The PDK used here is ASAP7 with modified .lib files: the timing, capacitance and power values were changed, while the .lef, .gds and wire RC files are unchanged. All results below are for the modified .lib, and differ from what the original PDK gives.

`src/rtl/fp_div_pkg.sv`:
```
// fp_div_pkg: shared constants, issue-pipe record and zero test for the divider arbiter
package fp_div_pkg;
  localparam logic [31:0] FP_QNAN    = 32'h7FC00000;
  localparam logic [30:0] FP_INF_MAG = 31'h7F800000;
  typedef struct packed {
    logic        valid;
    logic [1:0]  tag;
    logic        dz;
    logic [31:0] dz_val;
  } div_pipe_t;
  function automatic logic is_zero(input logic [31:0] f);
    return f[30:0] == '0;
  endfunction
endpackage

```
`src/rtl/fp_div_rsp_fifo.sv`:
```
// fp_div_rsp_fifo: per-requester response FIFO, registered head, exposes occupancy
//   clk, rst_n      clock, async active-low reset
//   push, din       write strobe and data
//   pop             consume head (ignored when empty)
//   dout, valid     head entry and non-empty flag
//   count           current occupancy
module fp_div_rsp_fifo #(
  parameter int DEPTH = 4,
  parameter int WIDTH = 33,
  localparam int CW = $clog2(DEPTH + 1),
  localparam int PW = DEPTH > 1 ? $clog2(DEPTH) : 1
) (
  input  logic             clk,
  input  logic             rst_n,
  input  logic             push,
  input  logic [WIDTH-1:0] din,
  input  logic             pop,
  output logic [WIDTH-1:0] dout,
  output logic             valid,
  output logic [CW-1:0]    count
);
  logic [WIDTH-1:0] mem [DEPTH];
  logic [PW-1:0] rp, wp;
  logic do_push, do_pop;
  function automatic logic [PW-1:0] nxt(input logic [PW-1:0] p);
    return p == PW'(DEPTH - 1) ? '0 : p + 1'b1;
  endfunction
  assign valid = count != '0;
  assign dout = mem[rp];
  assign do_pop = pop && valid;
  assign do_push = push && (count != CW'(DEPTH) || do_pop);
  always_ff @(posedge clk or negedge rst_n) begin
    if (!rst_n) begin
      for (int k = 0; k < DEPTH; k++) mem[k] <= '0;
      rp <= '0;
      wp <= '0;
      count <= '0;
    end else begin
      if (do_push) mem[wp] <= din;
      if (do_push) wp <= nxt(wp);
      if (do_pop) rp <= nxt(rp);
      count <= count + CW'(do_push) - CW'(do_pop);
    end
  end
endmodule

```
`src/rtl/fp_div_arbiter.sv`:
```
// fp_div_arbiter: round-robin sharing of one fixed-latency fp32 divider with credit-protected response FIFOs
//   clk, rst_n                 clock, async active-low reset
//   req_valid/req_ready        per-requester request handshake, operands in req_a/req_b slices
//   rsp_valid/rsp_ready        per-requester response handshake, quotient in rsp_data, rsp_dz flag
//   div_a/div_b/div_c          external divider operands and result (result DIV_LAT cycles after issue)
module fp_div_arbiter
  import fp_div_pkg::*;
#(
  parameter int NREQ      = 2,
  parameter int DIV_LAT   = 2,
  parameter int RSP_DEPTH = 4
) (
  input  logic                 clk,
  input  logic                 rst_n,
  input  logic [NREQ-1:0]      req_valid,
  output logic [NREQ-1:0]      req_ready,
  input  logic [32*NREQ-1:0]   req_a,
  input  logic [32*NREQ-1:0]   req_b,
  output logic [NREQ-1:0]      rsp_valid,
  input  logic [NREQ-1:0]      rsp_ready,
  output logic [32*NREQ-1:0]   rsp_data,
  output logic [NREQ-1:0]      rsp_dz,
  output logic [31:0]          div_a,
  output logic [31:0]          div_b,
  input  logic [31:0]          div_c
);
  localparam int CW = $clog2(RSP_DEPTH + 1);
  localparam int IW = $clog2(NREQ);
  logic [NREQ-1:0] elig, grant;
  logic [IW-1:0] last, gidx, cand;
  logic hs;
  div_pipe_t pipe [DIV_LAT];
  div_pipe_t wb;
  logic [31:0] wb_data;
  // Scan from the farthest candidate down so the nearest one after last wins.
  always_comb begin
    grant = '0;
    gidx = '0;
    cand = '0;
    for (int k = NREQ; k >= 1; k--) begin
      cand = IW'((int'(last) + k) % NREQ);
      if (elig[cand]) begin
        grant = '0;
        grant[cand] = 1'b1;
        gidx = cand;
      end
    end
    if (!rst_n) grant = '0;
  end
  assign hs = |grant;
  assign req_ready = grant;
  assign div_a = hs ? req_a[32*gidx +: 32] : '0;
  assign div_b = hs ? req_b[32*gidx +: 32] : '0;
  always_ff @(posedge clk or negedge rst_n) begin
    if (!rst_n) begin
      for (int k = 0; k < DIV_LAT; k++) pipe[k] <= '0;
      last <= '0;
    end else begin
      pipe[0] <= '{valid: hs, tag: 2'(gidx), dz: is_zero(div_b),
                   dz_val: is_zero(div_a) ? FP_QNAN : {div_a[31] ^ div_b[31], FP_INF_MAG}};
      for (int k = 1; k < DIV_LAT; k++) pipe[k] <= pipe[k - 1];
      if (hs) last <= gidx;
    end
  end
  // The last stage lines up with the cycle div_c carries that op's quotient.
  assign wb = pipe[DIV_LAT-1];
  assign wb_data = wb.dz ? wb.dz_val : div_c;
  for (genvar i = 0; i < NREQ; i++) begin : g_req
    logic [CW-1:0] inflight, fcnt;
    logic [32:0] dout;
    logic push;
    assign push = wb.valid && wb.tag == 2'(i);
    // Credits count ops in the pipe plus entries waiting in the FIFO; a same-cycle pop is not credited.
    assign elig[i] = req_valid[i] && ({1'b0, inflight} + {1'b0, fcnt}) < (CW+1)'(RSP_DEPTH);
    always_ff @(posedge clk or negedge rst_n) begin
      if (!rst_n) inflight <= '0;
      else inflight <= inflight + CW'(grant[i]) - CW'(push);
    end
    fp_div_rsp_fifo #(.DEPTH(RSP_DEPTH), .WIDTH(33)) u_fifo (
      .clk   (clk),
      .rst_n (rst_n),
      .push  (push),
      .din   ({wb.dz, wb_data}),
      .pop   (rsp_ready[i]),
      .dout  (dout),
      .valid (rsp_valid[i]),
      .count (fcnt)
    );
    assign rsp_data[32*i +: 32] = dout[31:0];
    assign rsp_dz[i] = dout[32];
  end
endmodule
```
`config.mk`:
```
export PLATFORM = asap7
export DESIGN_NAME = fp_div_arbiter
export DESIGN_NICKNAME = d
export VERILOG_FILES = /design/src/rtl/fp_div_pkg.sv /design/src/rtl/fp_div_rsp_fifo.sv /design/src/rtl/fp_div_arbiter.sv
export SDC_FILE = /design/constraint.sdc
export NUM_CORES = 1
export LEC_CHECK = 0
export BUFFER_PORTS_ARGS = -buffer_cell BUFx2_ASAP7_75t_R
export CORE_ASPECT_RATIO = 1.4
export CORE_MARGIN = 1
export CORE_UTILIZATION = 40
export CORNER = WC
export CTS_CLUSTER_DIAMETER = 40
export CTS_CLUSTER_SIZE = 20
export DETAILED_ROUTE_END_ITERATION = 8
export SLEW_MARGIN = 0
export SYNTH_ARGS = -nofsm -noshare
export SYNTH_HDL_FRONTEND = slang
export SYNTH_SLANG_ARGS = --single-unit
export WC_NLDM_LIB_FILES = /design/modified/asap7sc7p5t_AO_RVT_SS_nldm_211120.lib /design/modified/asap7sc7p5t_INVBUF_RVT_SS_nldm_220122.lib /design/modified/asap7sc7p5t_OA_RVT_SS_nldm_211120.lib /design/modified/asap7sc7p5t_SIMPLE_RVT_SS_nldm_211120.lib /design/modified/asap7sc7p5t_SEQ_RVT_SS_nldm_220123.lib
```
`constraint.sdc`:
```
# times in ps, capacitances in fF
create_clock -name clk -period 900 [get_ports clk]
set_input_delay 90 -clock clk [delete_from_list [all_inputs] [get_ports clk]]
set_output_delay 90 -clock clk [all_outputs]
set_load 10 [all_outputs]
```
`asap7_excerpts/config.mk`:
```
# Excerpt of asap7/config.mk
# A value set with ?= is a default, which the design's own settings replace.
export DONT_USE_CELLS          = *x1p*_ASAP7* *xp*_ASAP7*
export DONT_USE_CELLS          += SDF* ICG*
export PLACE_DENSITY ?= 0.60
export MIN_ROUTING_LAYER       ?= M2
export MIN_CLK_ROUTING_LAYER   ?= M4
export MAX_ROUTING_LAYER       ?= M7
```
`asap7_excerpts/tech.lef`:
```
# Excerpt of asap7/lef/asap7_tech_1x_201209.lef
LAYER M1
  TYPE ROUTING ;
  DIRECTION VERTICAL ;
  PITCH 0.036 ;
  WIDTH 0.018 ;
END M1
LAYER M2
  TYPE ROUTING ;
  DIRECTION HORIZONTAL ;
  WIDTH 0.018 ;
  PITCH 0.045 0.036 ;
END M2
LAYER M3
  TYPE ROUTING ;
  DIRECTION VERTICAL ;
  PITCH 0.036 ;
  WIDTH 0.018 ;
END M3
LAYER M4
  TYPE ROUTING ;
  DIRECTION HORIZONTAL ;
  PITCH 0.048 ;
  WIDTH 0.024 ;
END M4
LAYER M5
  TYPE ROUTING ;
  DIRECTION VERTICAL ;
  PITCH 0.048 ;
  WIDTH 0.024 ;
END M5
LAYER M6
  TYPE ROUTING ;
  DIRECTION HORIZONTAL ;
  PITCH 0.064 ;
  WIDTH 0.032 ;
END M6
LAYER M7
  TYPE ROUTING ;
  DIRECTION VERTICAL ;
  PITCH 0.064 ;
  WIDTH 0.032 ;
  TYPE ROUTING ;
  DIRECTION VERTICAL ;
END M7
# Excerpt of asap7/lef/asap7sc7p5t_28_R_1x_220121a.lef
SITE asap7sc7p5t
  CLASS CORE ;
  SIZE 0.054 BY 0.270 ;
END asap7sc7p5t
```
`asap7_excerpts/setRC.tcl`:
```
# Excerpt of asap7/setRC.tcl
# Resistance in kohm and capacitance in fF, per um of wire. Final timing uses extracted values instead.
set_layer_rc -layer M2 -resistance 4.62311E-02 -capacitance 1.84542E-01
set_layer_rc -layer M3 -resistance 3.63251E-02 -capacitance 1.53955E-01
set_layer_rc -layer M4 -resistance 2.03083E-02 -capacitance 1.89434E-01
set_layer_rc -layer M5 -resistance 1.93005E-02 -capacitance 1.71593E-01
set_layer_rc -layer M6 -resistance 1.18619E-02 -capacitance 1.76146E-01
set_layer_rc -layer M7 -resistance 1.25311E-02 -capacitance 1.47030E-01
set_wire_rc -signal -resistance 3.23151E-02 -capacitance 1.73323E-01
set_wire_rc -clock -resistance 5.13971E-02 -capacitance 1.44549E-01
```
`asap7_excerpts/modified/cells.lib`:
```
/* modified .lib (not the original values) */
/* An excerpt, not the whole library; the values are the modified ones that the flow read. It holds,
   for a selection of cell families, the type with the most instances after synthesis of the first
   run. It also covers part of the worst setup path after layout of the first run. Some of that
   path's arcs have their delay table, with only the index points near the path's slews and loads.
   Where several tables fit an arc's edges, the slowest sets its delay; tables that set no delay on
   this path are left out. Further tables are examples, with their first few index points only. All
   files have the units and conditions of the first. Everything else is left out. */
/* /design/modified/asap7sc7p5t_AO_RVT_SS_nldm_211120.lib (modified) */
library (asap7sc7p5t_AO_RVT_SS_nldm_211120) {
  delay_model : table_lookup;
  capacitive_load_unit (1,ff);
  leakage_power_unit : "1pW";
  time_unit : "1ps";
  voltage_unit : "1V";
  input_threshold_pct_fall : 50;
  input_threshold_pct_rise : 50;
  nom_voltage : 0.63;
  output_threshold_pct_fall : 50;
  output_threshold_pct_rise : 50;
  slew_lower_threshold_pct_fall : 10;
  slew_lower_threshold_pct_rise : 10;
  slew_upper_threshold_pct_fall : 90;
  slew_upper_threshold_pct_rise : 90;
  lu_table_template (delay_template_7x7_x1) {
    variable_1 : input_net_transition;
    variable_2 : total_output_net_capacitance;
  }
  power_lut_template (power_template_7x7_x1) {
    variable_1 : input_transition_time;
    variable_2 : total_output_net_capacitance;
  }
  cell (AO21x1_ASAP7_75t_R) {
    area : 0.08748;
    leakage_power () {
      value : 925.431;
    }
    pin (Y) {
      direction : output;
      function : "(A1 * A2) + (B)";
      max_capacitance : 46.08;
      timing () {
        related_pin : "A2";
        timing_sense : positive_unate;
        timing_type : combinational;
        cell_rise (delay_template_7x7_x1) {
          index_1 ("80, 160");
          index_2 ("0.72, 1.44, 2.88");
          values ( \
            "59.2406, 66.7381, 80.4569", \
            "74.4038, 82.137, 95.9309" \
          );
        }
      }
      internal_power () {
        related_pin : "B";
        when : "(!A1 * !A2)";
        rise_power (power_template_7x7_x1) {
          index_1 ("5, 10, 20");
          index_2 ("0.72, 1.44, 2.88");
          values ( \
            "0.0454121, 0.0469018, 0.0480403", \
            "0.0440966, 0.045644, 0.0468901", \
            "0.0416781, 0.0430472, 0.0445975" \
          );
        }
      }
    }
    pin (A1) {
      direction : input;
      capacitance : 0.581392;
      rise_capacitance : 0.581392;
      fall_capacitance : 0.572978;
    }
    pin (A2) {
      direction : input;
      capacitance : 0.596925;
      rise_capacitance : 0.596656;
      fall_capacitance : 0.596925;
    }
    pin (B) {
      direction : input;
      capacitance : 0.597929;
      rise_capacitance : 0.593635;
      fall_capacitance : 0.597929;
    }
  }
}
/* /design/modified/asap7sc7p5t_INVBUF_RVT_SS_nldm_220122.lib (modified) */
library (asap7sc7p5t_INVBUF_RVT_SS_nldm_211120) {
  lu_table_template (delay_template_7x7_x1) {
    variable_1 : input_net_transition;
    variable_2 : total_output_net_capacitance;
  }
  cell (BUFx2_ASAP7_75t_R) {
    area : 0.0729;
    leakage_power () {
      value : 1395.57;
    }
    pin (Y) {
      direction : output;
      function : "A";
      max_capacitance : 92.16;
      timing () {
        related_pin : "A";
        timing_sense : positive_unate;
        timing_type : combinational;
        cell_rise (delay_template_7x7_x1) {
          index_1 ("10, 20, 40");
          index_2 ("2.88, 5.76, 11.52");
          values ( \
            "37.3182, 48.6004, 70.7416", \
            "41.5011, 52.9111, 74.9654", \
            "49.5552, 60.9758, 82.9311" \
          );
        }
      }
    }
    pin (A) {
      direction : input;
      capacitance : 0.460915;
      rise_capacitance : 0.460915;
      fall_capacitance : 0.460801;
    }
  }
  cell (INVx1_ASAP7_75t_R) {
    area : 0.04374;
    leakage_power () {
      value : 318.221;
    }
    pin (Y) {
      direction : output;
      function : "!A";
      max_capacitance : 46.08;
      timing () {
        related_pin : "A";
        timing_sense : negative_unate;
        timing_type : combinational;
        cell_rise (delay_template_7x7_x1) {
          index_1 ("5, 10");
          index_2 ("0.72, 1.44");
          values ( \
            "10.1348, 14.9158", \
            "11.9396, 16.7536" \
          );
        }
      }
    }
    pin (A) {
      direction : input;
      capacitance : 0.659793;
      rise_capacitance : 0.659793;
      fall_capacitance : 0.659048;
    }
  }
}
/* /design/modified/asap7sc7p5t_OA_RVT_SS_nldm_211120.lib (modified) */
library (asap7sc7p5t_OA_RVT_SS_nldm_211120) {
  lu_table_template (delay_template_7x7_x1) {
    variable_1 : input_net_transition;
    variable_2 : total_output_net_capacitance;
  }
  cell (OA211x2_ASAP7_75t_R) {
    area : 0.11664;
    leakage_power () {
      value : 1548.86;
    }
    pin (Y) {
      direction : output;
      function : "(A1 * B * C) + (A2 * B * C)";
      max_capacitance : 92.16;
      timing () {
        related_pin : "B";
        timing_sense : positive_unate;
        timing_type : combinational;
        when : "(A1 * !A2 * C)";
        cell_fall (delay_template_7x7_x1) {
          index_1 ("10, 20, 40");
          index_2 ("2.88, 5.76");
          values ( \
            "67.2172, 78.4123", \
            "70.814, 82.0177", \
            "78.6441, 89.8175" \
          );
        }
      }
    }
    pin (A1) {
      direction : input;
      capacitance : 0.479669;
      rise_capacitance : 0.477057;
      fall_capacitance : 0.479669;
    }
    pin (A2) {
      direction : input;
      capacitance : 0.510287;
      rise_capacitance : 0.510287;
      fall_capacitance : 0.50981;
    }
    pin (B) {
      direction : input;
      capacitance : 0.386839;
      rise_capacitance : 0.386839;
      fall_capacitance : 0.381531;
    }
    pin (C) {
      direction : input;
      capacitance : 0.397665;
      rise_capacitance : 0.397665;
      fall_capacitance : 0.390365;
    }
  }
}
/* /design/modified/asap7sc7p5t_SIMPLE_RVT_SS_nldm_211120.lib (modified) */
library (asap7sc7p5t_SIMPLE_RVT_SS_nldm_211120) {
  lu_table_template (delay_template_7x7_x1) {
    variable_1 : input_net_transition;
    variable_2 : total_output_net_capacitance;
  }
  power_lut_template (power_template_7x7_x1) {
    variable_1 : input_transition_time;
    variable_2 : total_output_net_capacitance;
  }
  cell (AND2x2_ASAP7_75t_R) {
    area : 0.08748;
    leakage_power () {
      value : 1490.58;
    }
    pin (Y) {
      direction : output;
      function : "(A * B)";
      max_capacitance : 92.16;
      timing () {
        related_pin : "B";
        timing_sense : positive_unate;
        timing_type : combinational;
        cell_rise (delay_template_7x7_x1) {
          index_1 ("20, 40, 80, 160");
          index_2 ("1.44, 2.88");
          values ( \
            "39.1063, 45.8494", \
            "46.5939, 53.3095", \
            "57.5586, 64.4725", \
            "72.6331, 79.8264" \
          );
        }
      }
      internal_power () {
        related_pin : "B";
        rise_power (power_template_7x7_x1) {
          index_1 ("5, 10");
          index_2 ("1.44, 2.88");
          values ( \
            "0.0916397, 0.0956327", \
            "0.090519, 0.0942473" \
          );
        }
      }
    }
    pin (A) {
      direction : input;
      capacitance : 0.451971;
      rise_capacitance : 0.451971;
      fall_capacitance : 0.441526;
    }
    pin (B) {
      direction : input;
      capacitance : 0.495292;
      rise_capacitance : 0.494787;
      fall_capacitance : 0.495292;
    }
  }
  cell (FAx1_ASAP7_75t_R) {
    area : 0.20412;
    leakage_power () {
      value : 1666.96;
    }
    pin (CON) {
      direction : output;
      function : "(!A * !B) + (!A * !CI) + (!B * !CI)";
      max_capacitance : 46.08;
      timing () {
        related_pin : "A";
        timing_sense : negative_unate;
        timing_type : combinational;
        cell_rise (delay_template_7x7_x1) {
          index_1 ("5, 10");
          index_2 ("0.72, 1.44, 2.88");
          values ( \
            "40.3435, 53.2498, 78.8455", \
            "42.7001, 55.6459, 81.3029" \
          );
        }
      }
    }
    pin (SN) {
      direction : output;
      function : "(A * B * !CI) + (A * !B * CI) + (!A * B * CI) + (!A * !B * !CI)";
      max_capacitance : 46.08;
    }
    pin (A) {
      direction : input;
      capacitance : 1.46284;
      rise_capacitance : 1.46284;
      fall_capacitance : 1.45996;
    }
    pin (B) {
      direction : input;
      capacitance : 1.6006;
      rise_capacitance : 1.59971;
      fall_capacitance : 1.6006;
    }
    pin (CI) {
      direction : input;
      capacitance : 1.21461;
      rise_capacitance : 1.2106;
      fall_capacitance : 1.21461;
    }
  }
  cell (NAND2x1_ASAP7_75t_R) {
    area : 0.08748;
    leakage_power () {
      value : 744.527;
    }
    pin (Y) {
      direction : output;
      function : "(!A) + (!B)";
      max_capacitance : 46.08;
      timing () {
        related_pin : "A";
        timing_sense : negative_unate;
        timing_type : combinational;
        cell_rise (delay_template_7x7_x1) {
          index_1 ("5, 10");
          index_2 ("0.72, 1.44");
          values ( \
            "20.9837, 27.6374", \
            "23.2886, 29.9994" \
          );
        }
      }
    }
    pin (A) {
      direction : input;
      capacitance : 0.952646;
      rise_capacitance : 0.952646;
      fall_capacitance : 0.919193;
    }
    pin (B) {
      direction : input;
      capacitance : 0.952177;
      rise_capacitance : 0.952083;
      fall_capacitance : 0.952177;
    }
  }
  cell (NOR2x1_ASAP7_75t_R) {
    area : 0.08748;
    leakage_power () {
      value : 1027.92;
    }
    pin (Y) {
      direction : output;
      function : "(!A * !B)";
      max_capacitance : 46.08;
      timing () {
        related_pin : "A";
        timing_sense : negative_unate;
        timing_type : combinational;
        cell_rise (delay_template_7x7_x1) {
          index_1 ("5, 10");
          index_2 ("0.72, 1.44");
          values ( \
            "13.9447, 18.5948", \
            "15.5768, 20.2614" \
          );
        }
      }
    }
    pin (A) {
      direction : input;
      capacitance : 0.968411;
      rise_capacitance : 0.940485;
      fall_capacitance : 0.968411;
    }
    pin (B) {
      direction : input;
      capacitance : 0.984324;
      rise_capacitance : 0.984324;
      fall_capacitance : 0.982549;
    }
  }
  cell (OR2x2_ASAP7_75t_R) {
    area : 0.08748;
    leakage_power () {
      value : 768.693;
    }
    pin (Y) {
      direction : output;
      function : "(A) + (B)";
      max_capacitance : 92.16;
    }
    pin (A) {
      direction : input;
      capacitance : 0.41627;
      rise_capacitance : 0.408886;
      fall_capacitance : 0.41627;
    }
    pin (B) {
      direction : input;
      capacitance : 0.428402;
      rise_capacitance : 0.428402;
      fall_capacitance : 0.427517;
    }
  }
  cell (OR3x1_ASAP7_75t_R) {
    area : 0.08748;
    pin (Y) {
      direction : output;
      function : "(A) + (B) + (C)";
      max_capacitance : 46.08;
      timing () {
        related_pin : "C";
        timing_sense : positive_unate;
        timing_type : combinational;
        cell_fall (delay_template_7x7_x1) {
          index_1 ("20, 40, 80");
          index_2 ("0.72, 1.44");
          values ( \
            "68.5089, 76.68", \
            "73.943, 82.1043", \
            "82.6752, 91.1557" \
          );
        }
      }
    }
    pin (A) {
      direction : input;
      capacitance : 0.483278;
      rise_capacitance : 0.483278;
      fall_capacitance : 0.482626;
    }
    pin (B) {
      direction : input;
      capacitance : 0.449595;
      rise_capacitance : 0.443792;
      fall_capacitance : 0.449595;
    }
    pin (C) {
      direction : input;
      capacitance : 0.450053;
      rise_capacitance : 0.442191;
      fall_capacitance : 0.450053;
    }
  }
  cell (TIEHIx1_ASAP7_75t_R) {
    area : 0.04374;
    leakage_power () {
      value : 0.417552;
    }
    pin (H) {
      direction : output;
      function : "1";
    }
  }
  cell (XNOR2x2_ASAP7_75t_R) {
    area : 0.16038;
    leakage_power () {
      value : 1705.58;
    }
    pin (Y) {
      direction : output;
      function : "(A * B) + (!A * !B)";
      max_capacitance : 92.16;
      timing () {
        related_pin : "A";
        timing_sense : positive_unate;
        timing_type : combinational;
        when : "B";
        cell_rise (delay_template_7x7_x1) {
          index_1 ("5, 10");
          index_2 ("1.44, 2.88, 5.76");
          values ( \
            "36.7375, 43.5174, 55.232", \
            "38.2622, 45.0445, 56.7601" \
          );
        }
      }
    }
    pin (A) {
      direction : input;
      capacitance : 1.0285;
      rise_capacitance : 1.02757;
      fall_capacitance : 1.0285;
    }
    pin (B) {
      direction : input;
      capacitance : 0.979022;
      rise_capacitance : 0.979022;
      fall_capacitance : 0.881959;
    }
  }
}
/* /design/modified/asap7sc7p5t_SEQ_RVT_SS_nldm_220123.lib (modified) */
library (asap7sc7p5t_SEQ_RVT_SS_nldm_220123) {
  lu_table_template (delay_template_7x7) {
    variable_1 : input_net_transition;
    variable_2 : total_output_net_capacitance;
  }
  power_lut_template (passive_power_template_7x1) {
    variable_1 : input_transition_time;
  }
  cell (DFFASRHQNx1_ASAP7_75t_R) {
    area : 0.37908;
    leakage_power () {
      value : 2002.19;
    }
    pin (QN) {
      direction : output;
      function : "IQN";
      max_capacitance : 46.08;
      timing () {
        related_pin : "CLK";
        timing_sense : non_unate;
        timing_type : rising_edge;
        cell_fall (delay_template_7x7) {
          index_1 ("20, 40");
          index_2 ("1.44, 2.88");
          values ( \
            "119.989, 137.886", \
            "128.689, 146.597" \
          );
        }
      }
    }
    pin (CLK) {
      direction : input;
      capacitance : 0.429642;
      rise_capacitance : 0.429642;
      fall_capacitance : 0.429062;
      internal_power () {
        when : "(!D * !RESETN * !SETN * !QN)";
        rise_power (passive_power_template_7x1) {
          index_1 ("5, 10");
          values ( \
            "0.114625, 0.113776" \
          );
        }
      }
    }
    pin (D) {
      direction : input;
      capacitance : 0.522533;
      rise_capacitance : 0.522533;
      fall_capacitance : 0.516476;
    }
    pin (RESETN) {
      direction : input;
      capacitance : 0.696985;
      rise_capacitance : 0.696985;
      fall_capacitance : 0.694055;
    }
    pin (SETN) {
      direction : input;
      capacitance : 1.01615;
      rise_capacitance : 1.01615;
      fall_capacitance : 1.01564;
    }
    ff (IQN,IQNN) {
      clear : "!SETN";
      clocked_on : "CLK";
      next_state : "!D";
      preset : "!RESETN";
    }
  }
}
```
The following results are with the modified .lib, not the original.
The excerpt's cells in the synthesized netlist of the first run --
Instances and area:
- AO21x1 | number 372, area of all instances 32.543 µm²
- DFFASRHQNx1 | number 297, area of all instances 112.587 µm²
- AND2x2 | number 226, area of all instances 19.770 µm²
- NOR2x1 | number 174, area of all instances 15.222 µm²
- INVx1 | number 135, area of all instances 5.905 µm²
- NAND2x1 | number 134, area of all instances 11.722 µm²
- BUFx2 | number 131, area of all instances 9.550 µm²
- OA211x2 | number 84, area of all instances 9.798 µm²
- OR2x2 | number 64, area of all instances 5.599 µm²
- OR3x1 | number 27, area of all instances 2.362 µm²
- XNOR2x2 | number 18, area of all instances 2.887 µm²
- FAx1 | number 3, area of all instances 0.612 µm²
- TIEHIx1 | number 1, area of all instances 0.044 µm²
- types not in the excerpt (18) | number 179, area of all instances 20.135 µm²
- total | number 1845, area of all instances 248.735 µm²

Worst setup path after layout of the first run, arc by arc --
Loads are pin plus wire capacitance. Wire resistance can move a delay away from a plain table lookup.
Start of the path: kind flip-flop to output port, launch clock arrival 148.6 ps
Arc by arc:
- DFFASRHQNx1 | arc CLK to QN, edge in and out rise to fall, input wire delay 0.0 ps, input transition 25.6 ps, load capacitance 1.84 fF, arc delay 127.4 ps
- OR3x1 | arc C to Y, edge in and out fall to fall, input wire delay 0.2 ps, input transition 62.6 ps, load capacitance 0.58 fF, arc delay 77.2 ps
- OA211x2 | arc B to Y, edge in and out fall to fall, input wire delay 0.1 ps, input transition 26.4 ps, load capacitance 3.03 fF, arc delay 73.6 ps
- OAI21x1 | arc B to Y, edge in and out fall to rise, input wire delay 0.9 ps, input transition 36.5 ps, load capacitance 4.17 fF, arc delay 34.3 ps
- BUFx10 | arc A to Y, edge in and out rise to rise, input wire delay 0.3 ps, input transition 86.7 ps, load capacitance 63.45 fF, arc delay 102.9 ps
- AO21x1 | arc A2 to Y, edge in and out rise to rise, input wire delay 24.0 ps, input transition 149.1 ps, load capacitance 1.69 fF, arc delay 82.4 ps
- AND2x2 | arc B to Y, edge in and out rise to rise, input wire delay 0.1 ps, input transition 46.9 ps, load capacitance 0.56 fF, arc delay 44.4 ps
- BUFx2 | arc A to Y, edge in and out rise to rise, input wire delay 0.0 ps, input transition 19.0 ps, load capacitance 10.42 fF, arc delay 69.5 ps
At the end point: arrival time 787.3 ps, data required time 810.0 ps, path slack 22.7 ps

The following results are with the modified .lib, not the original.
==> impl_metrics.py, run 1 <==
metrics = {
    "die": {
        "start_util": 0.406,
        "fp.dieW_um": 23.1,
        "die_h_um": 31.5,
        "num_io_pins": 300,
        "dieArea_um2": 727,
        "fp-row-count": 108,
        "core_area_um2": 613,
    },
    "clock_tree": {
        "cts_buffers": 18,
        "clockBufferDepth": 3,
        "clk_pin_slew_worst_paths_ps": 26,
        "cts_sinks": 297,
        "cts_tree": "done",
        "clock-root-buffer": "BUFx8",
        "clock_latency_ps": 149,
        "htreeDepth": 1,
    },
    "final_layout": {
        "final_common_cell": "AO21x1",
        "multi_input_area_um2": 120,
        "drive_gt1_frac": 0.364,
        "register_area_um2": 113,
        "nFillCells": 3179,
        "final_area_um2": 292,
        "areaGrowthSynthToFinish_pct": 17.3,
        "layout_common_cells": "AO21x1, BUFx2, TIEHIx1, DFFASRHQNx1, AND2x2",
        "n_antenna_cell": 0,
        "nNetsFinal": 2549,
    },
    "routing": {
        "drt_iter0_drc": 428,
        "antenna_left": 0,
        "drtPass1Iterations": 4,
        "wire_per_inst_um": 2.36,
        "drc": 0,
        "via_per_inst": 6.95,
        "vias": 18000,
        "wl_um": 6120,
    },
    "sta": {
        "worstMarginPinSlew_ps": 279,
        "slew_violations": 0,
        "min_period_ps": 877,
        "setup_violations": 0,
        "hold_viol_final": 0,
        "slew_headroom": 0.127,
        "period_share": 0.975,
        "skew_ps": 15.3,
        "fmax_ghz": 1.14,
    },
    "power_and_ir_drop": {
        "vdd_ir_drop_max_mv": 3.22,
        "power.density_mw_per_mm2": 5210,
        "finalPower_mw": 1.52,
        "p_leak_nw": 1890,
    },
    "logic_synthesis": {
        "synth-seq-area-share": 0.453,
        "ys_types": 31,
        "synth_cells": 1845,
        "syn-cell-area_um2": 249,
        "yosys_warnings": 1,
        "syn-mean-instance-area_um2": 0.135,
        "ys_ff_latch": 297,
    },
    "setup_path": {
        "reg2reg_from": "g_req[0].inflight[0]",
        "worstSetupEndpointType": "output port",
        "crit_fanout": 85,
        "required_ps": 810,
        "timing.rr.end": "pipe[68]",
        "cp.arrival_ps": 787,
        "cp-start-kind": "register",
        "reg2reg_depth": 8,
        "rrSetupSlack_ps": 130,
        "path_class": "reg -> out",
    },
    "min_path": {
        "hp-class": "in -> async",
    },
    "global_route": {
        "first_global_vias": 16800,
        "grt_pass1_wl_um": 9350,
        "gr-total-overflow": 0,
        "grt_max_degree": 86,
        "grtUsageTotal": 0.0992,
    },
    "status": {
        "outcome": "finished clean",
    },
    "placement": {
        "gp_congestion": 0.605,
        "dp_hpwl_um": 4200,
        "io_buffers": 299,
        "post_dp_cell_area_um2": 285,
    },
    "run": {
        "drv_cap": 0,
    },
}
-- stage by stage --
step	hold WS (ps)	util	cells	setup TNS (ps)	setup WS, ps
5_1_grt	13.3	0.476	2596	-0.418	-0.418
4_1_cts	16.5	0.476	2593	0	3.97
3_5_place_dp	85.3	0.465	2564	0	39.3
3_3_place_gp	85.6	0.465	2564	0	47.5
6_report	15.2	0.476	2596	0	22.7
2_1_floorplan	54.4	-	2142	0	110
-- cell usage after synthesis (all sizes together) --
master     number  area share
AND2          226       0.079
AO21          372        0.13
AND4            3      0.0013
OR4             7      0.0029
OA21           83       0.034
INV           136       0.024
BUF           138       0.041
OR3            27      0.0095
AND3           14      0.0049
FA              3      0.0025
AOI21           5      0.0023
AND5            1     0.00047
NAND2         134       0.047
NAND3           3      0.0019
TIEHI           1     0.00018
AO211           5      0.0047
OR2            64       0.023
OA211          84       0.039
XNOR2          18       0.012
NOR2          174       0.061
XOR2            5      0.0032
NOR3            3      0.0019
DFFASRHQN     297        0.45
OR5             4      0.0019
AOI211          1     0.00070
OAI21          37       0.017
-- metal layers --
metal	GRT usage	share of wire	vias up	wire length, µm
M6	0	0	0	0
M3	0.212	0.51	1007	3120
M2	0.220	0.36	10200	2210
M5	0.0129	0.015	2	89
M1	-	-	6783	-
M7	0	0	-	0
M4	0.0379	0.11	95	699
-- cell families (layout without fill, tap and decap cells) --
group | after synthesis | after routing | share of synthesized area
AND/OR/NAND/NOR | 660 | 660 | 0.235
AO/OA/AOI/OAI | 587 | 587 | 0.229
flip-flops | 297 | 297 | 0.453
buffers and inverters | 274 | 512 | 0.0654
XOR/XNOR | 23 | 23 | 0.0148
adder cells (fa/ha/maj) | 3 | 3 | 0.00246
other | 1 | 298 | 0.000176
-- critical path, cell delays in order (launching register included) --
cell         delay [ps]
DFFASRHQNx1         127
OR3x1                77
OA211x2              74
OAI21x1              34
BUFx10              103
AO21x1               82
AND2x2               44
BUFx2                69
-- how the worst max path moves through the flow --
stage / from / end / slack (ps)
final: g_req[1].inflight[0] / div_b[14] / 23
after global routing: g_req[0].inflight[2] / div_a[22] / -0.4
after CTS: g_req[0].inflight[2] / div_a[22] / 4
after detailed placement: g_req[1].inflight[1] / pipe[68] / 39
after global placement: g_req[1].inflight[1] / pipe[68] / 48
after floorplan: g_req[1].u_fifo.count[0] / g_req[1].inflight[2] / 110
-- repair_timing --
action	4_1_cts	5_1_grt
endpoints found under the setup margin	64	53
pin swaps	2	2
setup buffers	7	2
cloned	0	1
hold buffers	2	0
hold endpoints to repair	39	0
-- flip-flops by register name, indices dropped and copies added (netlist names) --
register and count:
g_req.u_fifo.mem 264, pipe 12, g_req.inflight 6, g_req.u_fifo.count 6
g_req.u_fifo.rp 4, g_req.u_fifo.wp 4, last 1
-- cell type report --
cell class	count	area share
clock buffer	19	0.0194
clock inverter	1	0.000200
inverter	136	0.0207
multi-input combinational	1273	0.411
sequential	297	0.386
tap	216	0.0216
tie	298	0.0447
timing repair buffer	355	0.0964
timing repair inverter	1	0.000200
-- where the power goes --
group / internal [mW] / switching [mW] / total [mW]
Sequential: 0.248 / 0.0824 / 0.330
Clock: 0.100 / 0.0986 / 0.199
Combinational: 0.306 / 0.684 / 0.992
(Power assumes the default switching activity.)
==> inputs of run 2 (changes only) <==
--- a/config.mk
+++ b/config.mk
@@ -14,4 +14,5 @@
 export CTS_CLUSTER_SIZE = 20
 export DETAILED_ROUTE_END_ITERATION = 8
+export SETUP_SLACK_MARGIN = 10.0
 export SLEW_MARGIN = 0
 export SYNTH_ARGS = -nofsm -noshare
==> constraint.sdc (replaced) <==
# times in ps, capacitances in fF
create_clock -name clk -period 900 [get_ports clk]
set_input_delay 45 -clock clk [delete_from_list [all_inputs] [get_ports clk]]
set_output_delay 45 -clock clk [all_outputs]
set_load 10 [all_outputs]
The following results are with the modified .lib, not the original.
==> run 2 against run 1 <==
Compared with the run above: cell count grew 0.12%; worst hold slack got worse by 11 ps; setup slack improved by 12 ps; fmax increased by 1.4%; combinational power is 0.7% lower; non-clock buffer count is 4 higher; register-to-register slack about the same; via count increased by 0.53%; die area did not move; first-iteration DRC count fell by 3.7%; sequential power about the same; power shrank 0.45%; critical endpoint is now div_a[27]; largest cell class unchanged.
==> impl_metrics.py, run 2 (synthesis results as in run 1) <==
metrics = {
    "global_route": {
        "grtUsageTotal": 0.100,
        "grt_max_degree": 82,
        "grt_pass1_wl_um": 9420,
        "first_global_vias": 16900,
        "gr-total-overflow": 0,
    },
    "setup_path": {
        "cp.arrival_ps": 821,
        "critical_path.top_delay_family": "simple AND/OR/NAND/NOR gates",
        "required_ps": 855,
        "crit_buf_inv": 3,
        "path_class": "reg -> out",
        "cp_cell_sequence": "OR3x1 > OA211x2 > OAI21x1 > INVx3 > BUFx10 > AND2x2 > AO21x1 > AND2x2 > BUFx2",
        "cp-start-kind": "register",
        "max_stage_delay_ps": 140,
        "reg2reg_depth": 8,
        "slowest_stage": "DFFASRHQNx1",
        "rrSetupSlack_ps": 129,
        "timing.rr.end": "pipe[68]",
        "reg2reg_from": "g_req[0].inflight[2]",
        "crit_top_cell": "AND2x2",
        "crit_fanout": 51,
        "worstSetupEndpointType": "output port",
    },
    "power_and_ir_drop": {
        "power_frac_seq": 0.218,
        "power.internal_mw": 0.649,
        "p_sw_mw": 0.864,
        "power.density_mw_per_mm2": 5200,
        "vdd_ir_drop_max_mv": 2.70,
        "finalPower_mw": 1.51,
        "p_leak_nw": 1870,
        "power.share.switching": 0.570,
        "p_comb_frac": 0.651,
        "power_frac_clock": 0.131,
    },
    "final_layout": {
        "nNetsFinal": 2552,
        "multi_input_area_um2": 120,
        "register_area_um2": 113,
        "n_antenna_cell": 0,
        "drive_gt1_frac": 0.365,
        "largest-register": "g_req.u_fifo.mem",
        "largest_reg_flops": 264,
        "layout_common_cells": "AO21x1, BUFx2, TIEHIx1, DFFASRHQNx1, AND2x2",
        "areaGrowthSynthToFinish_pct": 17.1,
        "final_common_cell": "AO21x1",
        "nFillCells": 3162,
        "top_regs": "g_req.u_fifo.mem x264, pipe x12",
        "stdcell_count": 2599,
    },
    "placement": {
        "place_inst": 2561,
        "io_buffers": 299,
        "gp_congestion": 0.612,
        "dp_hpwl_um": 4240,
    },
    "sta": {
        "skew_ps": 13.4,
        "finalSetupTns_ps": 0,
        "fmax_ghz": 1.16,
        "setup_violations": 0,
        "hold_viol_final": 0,
        "rsz0062_at_grt": "no",
        "worstMarginPinSlew_ps": 241,
        "min_period_ps": 866,
        "period_share": 0.962,
        "slew_headroom": 0.246,
        "slew_violations": 0,
    },
    "run": {
        "drv_cap": 0,
    },
    "clock_tree": {
        "clock-root-buffer": "BUFx8",
        "htreeDepth": 1,
        "clock_latency_ps": 148,
        "cts_tree": "done",
        "cts_sinks": 297,
        "clk_pin_slew_worst_paths_ps": 28,
        "cts_buffers": 18,
        "clockBufferDepth": 3,
    },
    "routing": {
        "drc": 0,
        "wl_um": 6150,
        "vias": 18100,
        "antenna_left": 0,
        "m2_length_um": 2160,
        "drtPass1Iterations": 3,
        "wire_per_inst_um": 2.37,
        "m3_length_um": 3140,
        "wl_m4_um": 744,
        "via_per_inst": 6.98,
        "drt_iter0_drc": 412,
    },
    "min_path": {
        "hold_path_depth": 3,
        "hp-class": "in -> reg",
        "worstHoldStart": "div_c[11]",
        "hold_path_end": "g_req[1].u_fifo.mem[11]",
    },
    "die": {
        "core_area_um2": 613,
        "die_h_um": 31.5,
        "dieArea_um2": 727,
        "fp.dieW_um": 23.1,
        "fp-row-count": 108,
        "num_io_pins": 300,
        "start_util": 0.406,
    },
    "status": {
        "outcome": "finished clean",
    },
}
run 2: cell types whose count changed in the layout (fill, tap and decap cells not counted), sizes merged:
cell	previous run	this run
BUF	374	378
INV	138	137
run 2: worst max-delay path by stage:
stage | start | endpoint | slack [ps] | depth (start not counted)
floorplan | g_req[1].u_fifo.count[0] | g_req[1].inflight[2] | 110 | 11
global placement | g_req[1].u_fifo.count[0] | pipe[68] | 117 | 8
detailed placement | g_req[1].u_fifo.count[0] | pipe[68] | 98 | 8
CTS | g_req[0].inflight[2] | div_a[0] | 28 | 9
global route | g_req[0].inflight[2] | div_b[14] | 13 | 9
finish | g_req[1].inflight[1] | div_a[27] | 34 | 9
run 2: layer usage:
| layer | global-route usage | vias up |
|---|---|---|
| M6 | 0 | 0 |
| M2 | 0.217 | 10200 |
| M7 | 0 | - |
| M1 | - | 6789 |
| M5 | 0.0146 | 2 |
| M3 | 0.213 | 1036 |
| M4 | 0.0423 | 106 |
run 2: worst register-to-register path, stage by stage, from the launching register on:
cell and delay (ps):
DFFASRHQNx1 134, NAND3x1 74, AO211x2 84, OAI21x1 44
BUFx3 101, OR3x1 109, NAND3x1 41, AND5x1 79
AND4x2 61
run 2: metrics by stage:
stage                     worst slack (ps)  hold WS, ps   util  area (µm²)
after floorplan                        110         9.41      -         262
after global placement                 117         56.2  0.464         284
after detailed placement              97.5         56.0  0.464         284
after CTS                             27.8      0.00179  0.475         291
after global routing                  13.0        0.171  0.475         291
final                                 34.5         4.27  0.475         291
run 2: cell type report:
cell class | count | share of cell area
inverter | 136 | 0.0207
clock buffer | 19 | 0.0194
tap | 216 | 0.0216
sequential | 297 | 0.387
multi-input combinational | 1273 | 0.412
tie | 298 | 0.0448
clock inverter | 1 | 0.000200
timing repair buffer | 359 | 0.0950
run 2: timing repair:
| item | 4_1_cts | 5_1_grt |
|---|---|---|
| setup buffers | 6 | 0 |
| setup endpoints to repair | 64 | 29 |
| pin swaps | 2 | 0 |
| hold buffers | 9 | 3 |
| resized for setup | 0 | 1 |
| hold endpoints to repair | 73 | 8 |
run 2: power groups by stage:
stage / Combinational, mW / Clock, mW / Sequential [mW]
floorplan: 0.821 / 0 / 0.322
global placement: 0.977 / 0 / 0.332
detailed placement: 0.983 / 0 / 0.334
CTS: 0.993 / 0.202 / 0.330
global route: 1.03 / 0.212 / 0.337
finish: 0.985 / 0.199 / 0.330
==> inputs of run 3 (changes only) <==
Settings changed: TNS_END_PERCENT set to 5.
Clock period 900 ps to 800 ps, I/O delays scaled along.
The following results are with the modified .lib, not the original.
==> run 3 against run 2 <==
Compared with the run above: non-clock buffer count up 38; first-iteration DRC count up 6.8%; die area unchanged; critical path depth unchanged; clock power up 13%; worst hold slack better by 2.9 ps; sequential share of layout area down 0.98 points; critical path type unchanged; clock-buffer cell count unchanged.
==> impl_metrics.py, run 3 (synthesis results as in run 1) <==
metrics = {
    "setup_path": {
        "worstSetupEndpointType": "output port",
        "slowest_stage": "DFFASRHQNx1",
        "crit_top_cell": "AND2x2",
        "crit_buf_inv": 3,
        "path_class": "reg -> out",
        "cp_cell_sequence": "OR3x1 > OA211x2 > OAI21x1 > INVx3 > BUFx6f > AND2x2 > AO21x1 > AND2x2 > BUFx3",
        "crit_fanout": 18,
        "required_ps": 760,
        "cp-start-kind": "register",
        "critical_path.top_delay_family": "compound AO/OA/AOI/OAI gates",
        "cp.arrival_ps": 746,
        "max_stage_delay_ps": 124,
    },
    "routing": {
        "antenna_left": 0,
        "m2_length_um": 2210,
        "wire_per_inst_um": 2.38,
        "drtPass1Iterations": 4,
        "drc": 0,
        "m3_length_um": 3240,
        "wl_m4_um": 699,
        "drt_iter0_drc": 440,
        "wl_um": 6270,
        "via_per_inst": 6.96,
        "vias": 18400,
    },
    "power_and_ir_drop": {
        "power.internal_mw": 0.761,
        "p_comb_frac": 0.658,
        "power_frac_clock": 0.128,
        "vdd_ir_drop_max_mv": 4.48,
        "power_frac_seq": 0.214,
        "p_sw_mw": 0.982,
        "p_leak_nw": 2070,
        "finalPower_mw": 1.74,
        "power.share.switching": 0.563,
        "power.density_mw_per_mm2": 5840,
    },
    "placement": {
        "io_buffers": 299,
        "gp_congestion": 0.590,
        "post_dp_cell_area_um2": 286,
        "dp_hpwl_um": 4370,
    },
    "final_layout": {
        "final_common_cell": "AO21x1",
        "areaGrowthSynthToFinish_pct": 20.1,
        "largest-register": "g_req.u_fifo.mem",
        "layout_common_cells": "AO21x1, TIEHIx1, DFFASRHQNx1, BUFx2, AND2x2",
        "n_antenna_cell": 0,
        "drive_gt1_frac": 0.375,
        "nNetsFinal": 2590,
        "nFillCells": 3224,
        "largest_reg_flops": 264,
        "top_regs": "g_req.u_fifo.mem x264, pipe x12",
        "final_area_um2": 299,
        "fin_util": 0.488,
    },
    "sta": {
        "worstMarginPinSlew_ps": 244,
        "hold_viol_final": 0,
        "setup_violations": 0,
        "period_share": 0.982,
        "min_period_ps": 786,
        "rsz0062_at_grt": "yes",
        "holdWs_ps": 7.21,
        "slew_headroom": 0.239,
        "slew_violations": 0,
        "fmax_ghz": 1.27,
        "skew_ps": 13.3,
    },
    "global_route": {
        "grt_max_degree": 70,
        "first_global_vias": 17100,
        "grt_pass1_wl_um": 9530,
        "gr-total-overflow": 0,
        "grtUsageTotal": 0.101,
    },
    "die": {
        "start_util": 0.406,
        "core_area_um2": 613,
        "die_h_um": 31.5,
        "num_io_pins": 300,
        "dieArea_um2": 727,
        "fp.dieW_um": 23.1,
        "fp-row-count": 108,
    },
    "min_path": {
        "hp-class": "in -> reg",
    },
    "clock_tree": {
        "clock-root-buffer": "BUFx8",
        "clockBufferDepth": 3,
        "cts_buffers": 18,
        "cts_sinks": 297,
        "htreeDepth": 1,
        "clk_pin_slew_worst_paths_ps": 26,
        "cts_tree": "done",
        "clock_latency_ps": 148,
    },
    "run": {
        "drv_cap": 0,
    },
    "status": {
        "outcome": "finished clean",
    },
}
==> run 3: cell types whose count changed in the layout (fill, tap and decap cells not counted), sizes merged <==
cell / previous run / this run
BUF: 378 / 416
==> run 3: worst paths after layout <==
path	startpoint	end	slack [ps]	depth (start not counted)
max	g_req[1].inflight[0]	div_a[1]	14	9
min	div_c[0]	g_req[0].u_fifo.mem[99]	7	3
max reg2reg	g_req[1].inflight[0]	pipe[68]	60	9
min reg2reg	pipe[67]	pipe[31]	84	1
max in group asynchronous	rst_n	g_req[0].u_fifo.mem[52]	461	7
min in group asynchronous	rst_n	g_req[1].u_fifo.mem[41]	27	5
==> run 3: power by group through the flow <==
stage	Sequential [mW]	Combinational (mW)	Clock, mW
2_1_floorplan	0.362	0.924	0
3_3_place_gp	0.376	1.11	0
3_5_place_dp	0.378	1.12	0
4_1_cts	0.374	1.14	0.228
5_1_grt	0.381	1.20	0.238
6_report	0.373	1.15	0.224
==> run 3: layout make-up <==
class                   instances  area, µm²  area share
clock buffers                  19       5.66      0.0189
clock inverters                 1     0.0583    0.000195
inverters                     136       6.02      0.0202
multi-input cells            1273        120       0.401
flip-flops and latches        297        113       0.377
well taps                     216       6.30      0.0211
tie cells                     298       13.0      0.0436
repair buffers                397       35.2       0.118
==> run 3: what timing repair did <==
item | 4_1_cts | 5_1_grt
setup buffers | 7 | 5
hold buffers | 22 | 4
cloned | 0 | 1
pin swaps | 5 | 0
endpoints found under the setup margin | 64 | 68
gates resized for setup | 69 | 80
endpoints found under the hold margin | 232 | 10
==> run 3: tightest hold or removal path, stage by stage <==
cell,delay (ps)
BUFx2,31
AND2x2,56
AO21x1,54
==> run 3: metrics by stage <==
step	TNS, ps	worst slack [ps]	std cells
after CTS	0	8.17	2627
after global routing	-87.3	-6.74	2637
after global placement	0	69.2	2578
final	0	14.1	2637
after detailed placement	0	63.3	2578
after floorplan	0	48.1	2142
==> run 3: per-layer routing <==
metal / up-vias / GRT usage / part of all wire
M1: 6865 / - / -
M2: 10300 / 0.218 / 0.35
M3: 1037 / 0.219 / 0.52
M4: 110 / 0.0392 / 0.11
M5: 2 / 0.0159 / 0.019
M6: 2 / 0 / 0
M7: - / 0 / 0.00016
